<file path="config.mk">
export PLATFORM = ihp-sg13g2
export DESIGN_NAME = rainbow_pwm
export DESIGN_NICKNAME = d
export VERILOG_FILES = /design/src/rtl/rainbow_pwm.sv
export SDC_FILE = /design/constraint.sdc
export NUM_CORES = 1
export LEC_CHECK = 0
export BUFFER_PORTS_ARGS = -buffer_cell sg13g2_buf_4
export CAP_MARGIN = 20
export CORE_ASPECT_RATIO = 1.2
export CORE_MARGIN = 22
export CORE_UTILIZATION = 45
export DETAILED_ROUTE_END_ITERATION = 8
export GPL_TIMING_DRIVEN = 0
export SETUP_SLACK_MARGIN = 0.15
export SYNTH_ARGS = -nofsm -noshare
export SYNTH_HDL_FRONTEND = slang
export SYNTH_SLANG_ARGS = --single-unit
</file>
<file path="constraint.sdc">
create_clock -name clk -period 4.37 [get_ports clk]
set_input_delay 0.6555 -clock clk [delete_from_list [all_inputs] [get_ports clk]]
set_output_delay 0.6555 -clock clk [all_outputs]
set_load 0.005 [all_outputs]
</file>
<file path="src/rtl/rainbow_pwm.sv">
// rainbow_pwm: RGB colour-wheel driver for a three-channel LED.
// Sweeps a 6-segment hue wheel at a programmable rate and renders each
// channel with per-channel PWM. The modes are rainbow, hold, static colour
// and off, and a global brightness scale applies to every channel.
//
// Ports:
//   clk        system clock
//   rst_n      asynchronous active-low reset
//   mode       0 rainbow, 1 hold, 2 static, 3 off
//   color_in   static colour {R,G,B}, R in the MSBs (mode 2)
//   brightness global scale, all-ones = unity
//   led        registered pin levels {R,G,B}
//   hue_wrap   one-cycle pulse after the hue wraps seg5/MAX -> seg0/0
module rainbow_pwm #(
    parameter int unsigned PWM_BITS   = 8,
    parameter int unsigned STEP_DIV   = 12000,
    parameter bit          ACTIVE_LOW = 1'b1
) (
    input  logic                  clk,
    input  logic                  rst_n,
    input  logic [1:0]            mode,
    input  logic [3*PWM_BITS-1:0] color_in,
    input  logic [PWM_BITS-1:0]   brightness,
    output logic [2:0]            led,
    output logic                  hue_wrap
);

    localparam int unsigned         PRE_W    = (STEP_DIV > 1) ? $clog2(STEP_DIV) : 1;
    localparam logic [PRE_W-1:0]    PRE_LAST = PRE_W'(STEP_DIV - 1);
    localparam logic [PWM_BITS-1:0] MAX      = '1;
    localparam int unsigned         PROD_W   = 2 * PWM_BITS + 1;

    typedef enum logic [1:0] {
        MODE_RAINBOW = 2'd0,
        MODE_HOLD    = 2'd1,
        MODE_STATIC  = 2'd2,
        MODE_OFF     = 2'd3
    } mode_e;

    mode_e                w_mode;
    logic                 w_step;
    logic [PRE_W-1:0]     r_pre;
    logic [2:0]           r_seg;
    logic [PWM_BITS-1:0]  r_pos;
    logic                 r_hue_wrap;
    logic [PWM_BITS-1:0]  r_pc;
    logic [PWM_BITS-1:0]  r_duty_r, r_duty_g, r_duty_b;
    logic [2:0]           r_led;
    logic [PWM_BITS-1:0]  w_wheel_r, w_wheel_g, w_wheel_b;
    logic [PWM_BITS-1:0]  w_src_r, w_src_g, w_src_b;
    logic [PWM_BITS-1:0]  w_scl_r, w_scl_g, w_scl_b;
    logic [2:0]           w_lit;

    assign w_mode = mode_e'(mode);
    assign w_step = (w_mode == MODE_RAINBOW) && (r_pre == PRE_LAST);

    // Product is formed at full width so brightness = MAX returns src exactly.
    function automatic logic [PWM_BITS-1:0] scale(input logic [PWM_BITS-1:0] s,
                                                  input logic [PWM_BITS-1:0] b);
        logic [PROD_W-1:0] p;
        p = PROD_W'(s) * (PROD_W'(b) + PROD_W'(1));
        return PWM_BITS'(p >> PWM_BITS);
    endfunction

    // Prescaler runs only while sweeping; any other mode parks it at 0.
    always_ff @(posedge clk or negedge rst_n) begin
        if (!rst_n) begin
            r_pre <= '0;
        end else if (w_mode != MODE_RAINBOW || w_step) begin
            r_pre <= '0;
        end else begin
            r_pre <= r_pre + PRE_W'(1);
        end
    end

    // Hue position; seg 6/7 are recovered to 0 on the next step.
    always_ff @(posedge clk or negedge rst_n) begin
        if (!rst_n) begin
            r_seg      <= '0;
            r_pos      <= '0;
            r_hue_wrap <= 1'b0;
        end else begin
            r_hue_wrap <= w_step && (r_seg == 3'd5) && (r_pos == MAX);
            if (w_step) begin
                if (r_pos == MAX) begin
                    r_pos <= '0;
                    r_seg <= (r_seg >= 3'd5) ? 3'd0 : r_seg + 3'd1;
                end else begin
                    r_pos <= r_pos + PWM_BITS'(1);
                    if (r_seg > 3'd5) begin
                        r_seg <= '0;
                    end
                end
            end
        end
    end

    always_comb begin
        w_wheel_r = '0;
        w_wheel_g = '0;
        w_wheel_b = '0;
        case (r_seg)
            3'd0: begin w_wheel_r = MAX;         w_wheel_g = r_pos;       w_wheel_b = '0;          end
            3'd1: begin w_wheel_r = MAX - r_pos; w_wheel_g = MAX;         w_wheel_b = '0;          end
            3'd2: begin w_wheel_r = '0;          w_wheel_g = MAX;         w_wheel_b = r_pos;       end
            3'd3: begin w_wheel_r = '0;          w_wheel_g = MAX - r_pos; w_wheel_b = MAX;         end
            3'd4: begin w_wheel_r = r_pos;       w_wheel_g = '0;          w_wheel_b = MAX;         end
            3'd5: begin w_wheel_r = MAX;         w_wheel_g = '0;          w_wheel_b = MAX - r_pos; end
            default: begin
                w_wheel_r = '0;
                w_wheel_g = '0;
                w_wheel_b = '0;
            end
        endcase
    end

    always_comb begin
        if (w_mode == MODE_STATIC) begin
            w_src_r = color_in[3*PWM_BITS-1:2*PWM_BITS];
            w_src_g = color_in[2*PWM_BITS-1:PWM_BITS];
            w_src_b = color_in[PWM_BITS-1:0];
        end else begin
            w_src_r = w_wheel_r;
            w_src_g = w_wheel_g;
            w_src_b = w_wheel_b;
        end
        w_scl_r = scale(w_src_r, brightness);
        w_scl_g = scale(w_src_g, brightness);
        w_scl_b = scale(w_src_b, brightness);
    end

    // Duty only reloads at the last count so each period uses one value.
    always_ff @(posedge clk or negedge rst_n) begin
        if (!rst_n) begin
            r_pc     <= '0;
            r_duty_r <= '0;
            r_duty_g <= '0;
            r_duty_b <= '0;
        end else begin
            r_pc <= r_pc + PWM_BITS'(1);
            if (r_pc == MAX) begin
                r_duty_r <= w_scl_r;
                r_duty_g <= w_scl_g;
                r_duty_b <= w_scl_b;
            end
        end
    end

    assign w_lit = {r_pc < r_duty_r, r_pc < r_duty_g, r_pc < r_duty_b};

    always_ff @(posedge clk or negedge rst_n) begin
        if (!rst_n) begin
            r_led <= {3{ACTIVE_LOW}};
        end else if (w_mode == MODE_OFF) begin
            r_led <= {3{ACTIVE_LOW}};
        end else begin
            r_led <= w_lit ^ {3{ACTIVE_LOW}};
        end
    end

    assign led      = r_led;
    assign hue_wrap = r_hue_wrap;

endmodule

</file>
==> results of run 1 <==
[logic make-up after synthesis]
logic type / after synthesis / share of synthesized area, %
buf+inv: 320 / 13.7
flops: 61 / 12.9
xor+xnor: 254 / 15.9
compound gates: 552 / 24.7
mux: 21 / 1.65
simple gates: 839 / 31.0
[worst max-delay path by stage]
stage               depth (start not counted)  slack [ns]          end
global placement                           24        0.35  r_duty_g[6]
finish                                     31        0.29  r_duty_g[5]
detailed placement                         32       -0.71  r_duty_g[6]
floorplan                                  24        0.89  r_duty_b[4]
CTS                                        32        0.11  r_duty_g[6]
global route                               32        0.12  r_duty_g[6]
[flip-flops by register name, summed over array words and instances (netlist names)]
name	cells
r_pre	14
r_seg	3
r_duty_b	8
r_pc	8
r_duty_g	8
hue_wrap	1
led	3
r_duty_r	8
r_pos	8
[cells in the mapped netlist (all sizes together), types with 61 or more instances]
master and n:
nor3 62, dfrbpq 61, buf 250, nand3 69
a22oi 61, nand2 261, a21oi 137, o21ai 231
inv 70, a21o 63, nor2 212, xnor2 189
xor2 65
[cell type report]
class                           count  area, µm²  share of cell area [%]
Clock buffer                       17        749                    2.95
Multi-Input combinational cell   1666      17000                    67.0
Timing Repair Buffer              158       1480                    5.80
Sequential cell                    61       2990                    11.8
Clock inverter                      3       16.3                  0.0642
Inverter                           70        383                    1.51
Buffer                            250       2790                    11.0
[repair_timing]
action,CTS,global route
resized for setup,9,45
setup endpoints to repair,18,16
pin swaps,5,18
setup buffers,4,25
[power groups by stage]
| stage | Sequential (W) | Clock, W | Combinational (W) |
|---|---|---|---|
| final | 0.000750 | 0.000792 | 0.00208 |
| after global routing | 0.000751 | 0.000833 | 0.00228 |
| after CTS | 0.000750 | 0.000809 | 0.00203 |
| after detailed placement | 0.000756 | 0 | 0.00202 |
| after global placement | 0.000757 | 0 | 0.00195 |
| after floorplan | 0.000754 | 0 | 0.00162 |
[stage by stage]
stage	cell area (µm²)	cells	setup TNS [ns]	setup WS (ns)
after global routing	25400	2225	0	0.118
after global placement	23600	2078	0	0.353
after detailed placement	24300	2176	-9.82	-0.712
final	25400	2225	0	0.291
after floorplan	23100	2047	0	0.886
after CTS	25100	2200	0	0.110
[critical path, delay by kind of cell]
kind            cells  cell delay [ns]
compound gates     12             1.60
buf+inv            12             1.27
simple gates        5             0.48
mux                 1             0.11
xor+xnor            1             0.12
[layout by cell type (no fill, tap or decap), types with 61 or more instances in the layout]
master	count
a21oi_1	123
nor2_1	193
xnor2_1	189
nand3_1	69
nand2_1	256
a22oi_1	61
inv_1	72
o21ai_1	231
a21o_1	63
buf_4	80
buf_1	199
xor2_1	65
buf_2	103
dfrbpq_1	61
[metal layers]
layer / share of wire [%] / track usage [%]
Metal5: 0.44 / 0
Metal4: 10 / 1.45
Metal3: 41 / 16.8
Metal2: 48 / 28.6
==> metrics.md, run 1 <==
| Metric | Value |
|---|---|
| DP HPWL | `52.0 mm` |
| Outcome | `finished with violations` |
| Die Wd | `251 µm` |
| Element type at the critical path end | `flop` |
| Port buffer count | `31` |
| Register area share after synthesis | `12.9%` |
| Post-route DRC | `0` |
| Routed wire length | `63.1 mm` |
| Antenna cell count | `0` |
| R2r startpoint | `r_seg[0]` |
| Hold path startpoint | `r_pc[7]` |
| CTS tree | `done` |
| Cell Pwr Density | `142 nW/µm²` |
| Avg WL per Cell | `about 28 µm` |
| Clock root cell | `buf_8` |
| Area of the core | `50,700 µm²` |
| WP data required | `4.54 ns` |
| Distinct cells, synth | `38` |
| Synth Net Count | `between 2,000 and 2,500` |
| Hold Crit Class | `flop to flop` |
| Yosys Warn Count | `1` |
| Top-level I/O count | `40` |
| Reg2Reg Setup Slack | `roughly 0.38 ns` |
| Gr usage total | `11.4%` |
| Clk buf depth | `2` |
| Power, Total | `0.00362 W` |
| Die ar. | `73,300 µm²` |
| Largest net degree at the start of global routing | `17` |
| First-pass detailed-route iteration total | `5` |
| Predominant post-synthesis flop cell | `dfrbpq_1` |
| Layout area overhead | `9.97%` |
| Max-fanout violation count | `1` |
| Unrepaired setup endpoints after global routing | `true` |
| Crit path largest cell delay | `about 0.22 ns` |
| CTS sink count | `61` |
| Failing checks | `fanout limit` |
| Comb pwr share | `approximately 57%` |
| Switching share of power | `39.7%` |
| Starting DRT DRC Count | `1,356` |
| Largest area contributor in the netlist | `dfrbpq_1` |
| Int Pwr | `0.00218 W` |
| Routed wl Metal4 | `6.45 mm` |
| Gpl congestion | `0.495` |
| Hold EP | `r_pc[7]` |
| CTS clk-pin slew, worst paths | `0.03 ns` |
| R2r worst-path depth | `32` |
| Tmin final | `4.08 ns` |
| Share of cells above drive strength 1 | `about 13%` |
| Final Hold Viols | `0` |
| Seq pwr share | `20.7%` |
| Vias | `around 15,000` |
| Yosys reg bits | `61` |
| WL Metal3 | `26.0 mm` |
| Final hold slack | `0.277 ns` |
| Max Fclk | `~250 MHz` |
| Die height | `~290 µm` |
| Leakage power | `roughly 1700 nW` |
| H-tree levels | `4` |
| Worst-Margin Slew | `0.457 ns` |
| Pins Over Slew Limit | `0` |
| Fin crit share | `slightly above 90%` |
| Crit-path max FO | `8` |
| Vias in the first global route | `13,600` |
| # fillers | `roughly 3,200` |
| Routed length on Metal2 | `30.4 mm` |
| DR vias/cell | `6.68` |
| TAP cells | `0` |
| Row count | `between 60 and 70` |
| CTS Hold Buffers Added | `0` |
| Capturing point of the worst reg2reg path | `r_duty_g[5]` |
| First-pass GRT wire length | `95.4 mm` |
| NetSw | `0.00144 W` |
| Fin util | `between 50 and 60%` |
| Skew final | `0.00892 ns` |
| Setup violators final | `0` |
| Worst vdd ir | `approximately 4.0 mV` |
| DRT antenna net count | `0` |
| CP startpoint kind | `primary input` |
| Avg Cell Area, Syn | `around 11 µm²` |
| WS Path Type | `primary input to flop` |
| Final #Nets | `roughly 2,300` |
| Starting Density | `45.6%` |
| Slew headroom | `81.8%` |
| Area share of the largest cell type after synthesis | `12.9%` |
| Largest cells by area after synthesis | `dfrbpq_1 13%, xnor2_1 12%, o21ai_1 9.1%` |
| Max-cap violations | `0` |
| Initial antenna violation count | `0` |
| Worst hold stages | `1` |
| Num CTS Buffers | `17` |
| Slowest cell on crit path | `a221oi_1` |
| Critical Path Start | `mode[1]` |
| Cell count after synthesis | `~2,000` |
| Mapped Area | `23,100 µm²` |
| Global route overflow | `0` |
| Clock latency on the worst-skew pair | `about 0.30 ns` |
| Clock power share | `21.9%` |
| CP arrival | `4.25 ns` |
Power figures use the tool's default switching activity.
==> run 2: changes to the inputs <==
- CORE_UTILIZATION: 45 -> 55
- PLACE_DENSITY: unset -> 0.71
- clock period: 4.37 -> 4.71 ns (I/O delays scaled with it)
==> metrics.md, run 2 (same netlist as run 1, synthesis figures left out) <==
| Metric | Value |
|---|---|
| Outcome | `finished with violations` |
| Failing checks | `fanout limit` |
| Max-fanout violation count | `1` |
| Gr usage total | `13.1%` |
| Max-cap violations | `0` |
| Most common cell after layout, fill and taps aside | `nand2_1` |
| Top-level I/O count | `40` |
| Setup violators final | `0` |
| Avg WL per Cell | `28.5 µm` |
| Die Wd | `around 230 µm` |
| Element type at the critical path end | `flop` |
| H-tree levels | `4` |
| Clk buf depth | `2` |
| Pins Over Slew Limit | `0` |
| Port buffer count | `31` |
| Power, Total | `0.00343 W` |
| Initial antenna violation count | `0` |
| Worst setup margin | `between 0.3 and 0.4 ns` |
| WS Path Type | `primary input to flop` |
| R2r startpoint | `r_seg[0]` |
| Max Fclk | `around 230 MHz` |
| Worst vdd ir | `roughly 7.6 mV` |
| CP arrival | `4.57 ns` |
| Skew final | `0.0245 ns` |
| Area of the core | `~42,000 µm²` |
| Clock latency on the worst-skew pair | `0.31 ns` |
| Multi-input logic area | `roughly 17,000 µm²` |
| CTS clk-pin slew, worst paths | `0.03 ns` |
| Storage element area | `about 3000 µm²` |
| Post-route DRC | `0` |
| First-pass GRT wire length | `~95 mm` |
| Hold Crit Class | `flop to flop` |
| Slew headroom | `80.9%` |
| Fin crit share | `93.3%` |
| Largest register FFs | `14` |
| Vias | `15,100` |
| Num CTS Buffers | `17` |
| Pre-CTS setup slack | `-0.556 ns` |
| Cell Pwr Density | `136 nW/µm²` |
| Leakage power | `1160 nW` |
| Vias in the first global route | `13,700` |
| Routed wire length | `about 63 mm` |
| Unrepaired setup endpoints after global routing | `false` |
| Starting DRT DRC Count | `1,372` |
| Share of cells above drive strength 1 | `11.2%` |
| DR vias/cell | `6.83` |
| Final hold slack | `0.277 ns` |
| CTS tree | `done` |
| WP data required | `about 4.9 ns` |
| Die height | `269 µm` |
| Die ar. | `62,100 µm²` |
| DRT antenna net count | `0` |
| Largest net degree at the start of global routing | `17` |
| CTS sink count | `61` |
| Global route overflow | `0` |
| # fillers | `~2,400` |
| Most frequent cells in the layout | `258 x nand2_1, 231 x o21ai_1, 208 x buf_1` |
| Reg with most FFs | `r_pre` |
| Design area | `approximately 25,000 µm²` |
| First-pass detailed-route iteration total | `5` |
| Tmin final | `4.40 ns` |
| Starting Density | `55.5%` |
| Hold EP | `r_pc[3]` |
| Worst hold stages | `1` |
| TAP cells | `0` |
| Capturing point of the worst reg2reg path | `r_duty_g[6]` |
| Crit-path max FO | `8` |
| Final #Nets | `2,246` |
| Gpl congestion | `0.551` |
| Slowest cell on crit path | `o21ai_1` |
| Final Hold Viols | `0` |
| CP startpoint kind | `primary input` |
| Row count | `59` |
| Reg2Reg Setup Slack | `0.48 ns` |
| Antenna cell count | `0` |
| Layout area overhead | `8.97%` |
| Crit path largest cell delay | `0.17 ns` |
| Hold path startpoint | `r_pc[3]` |
| DP HPWL | `51.2 mm` |
| Worst-Margin Slew | `~0.48 ns` |
| Clock root cell | `buf_8` |
| Post-Place Cell Area | `approximately 24,000 µm²` |
| Fin util | `60.5%` |
| R2r worst-path depth | `30` |
[run 2: final cells by class]
class / count / share of cell area, %
multi-input combinational: 1666 / 67.4
clock inverter: 3 / 0.0648
sequential: 61 / 11.9
clock buffer: 17 / 2.97
buffer: 250 / 11.0
inverter: 70 / 1.52
timing repair buffer: 144 / 5.18
[run 2: how the worst max path moves through the flow]
stage | from | endpoint | depth (start not counted)
floorplan | brightness[3] | r_duty_b[4] | 24
global placement | brightness[3] | r_duty_g[6] | 23
detailed placement | mode[1] | r_duty_r[7] | 31
CTS | mode[1] | r_duty_r[7] | 32
global route | mode[1] | r_duty_g[6] | 31
finish | mode[1] | r_duty_g[6] | 32
[run 2: per-stage QoR]
stage / setup TNS (ns) / cells
5_1_grt: 0 / 2211
6_report: 0 / 2211
2_1_floorplan: 0 / 2047
3_5_place_dp: -5.98 / 2177
3_3_place_gp: 0 / 2078
4_1_cts: 0 / 2200
[run 2: repair_timing]
action | CTS | global route
setup buffers | 3 | 11
cloned | 0 | 0
pin swaps | 3 | 9
setup endpoints to repair | 14 | 14
hold buffers | 0 | 0
gates resized for setup | 3 | 14
[run 2: layer usage]
layer   part of all wire (%)  global-route usage [%]  up-vias  wire [µm]
Metal1                     -                       -     7253          -
Metal2                    46                    33.0     6809      28800
Metal5                  0.92                   0.254        -        579
Metal4                    13                    2.67       57       8490
Metal3                    40                    18.5      988      25100
[run 2: power breakdown]
part	internal (W)	switching, W
clock network	0.000510	0.000233
registers	0.000690	0.00000572
logic	0.000815	0.00117
[run 2: critical path, delay by kind of cell]
kind                   cells  cell delay, ns
buffers and inverters     13            1.50
XOR/XNOR                   5            0.74
AND/OR/NAND/NOR            5            0.54
AO/OA/AOI/OAI              9            1.06
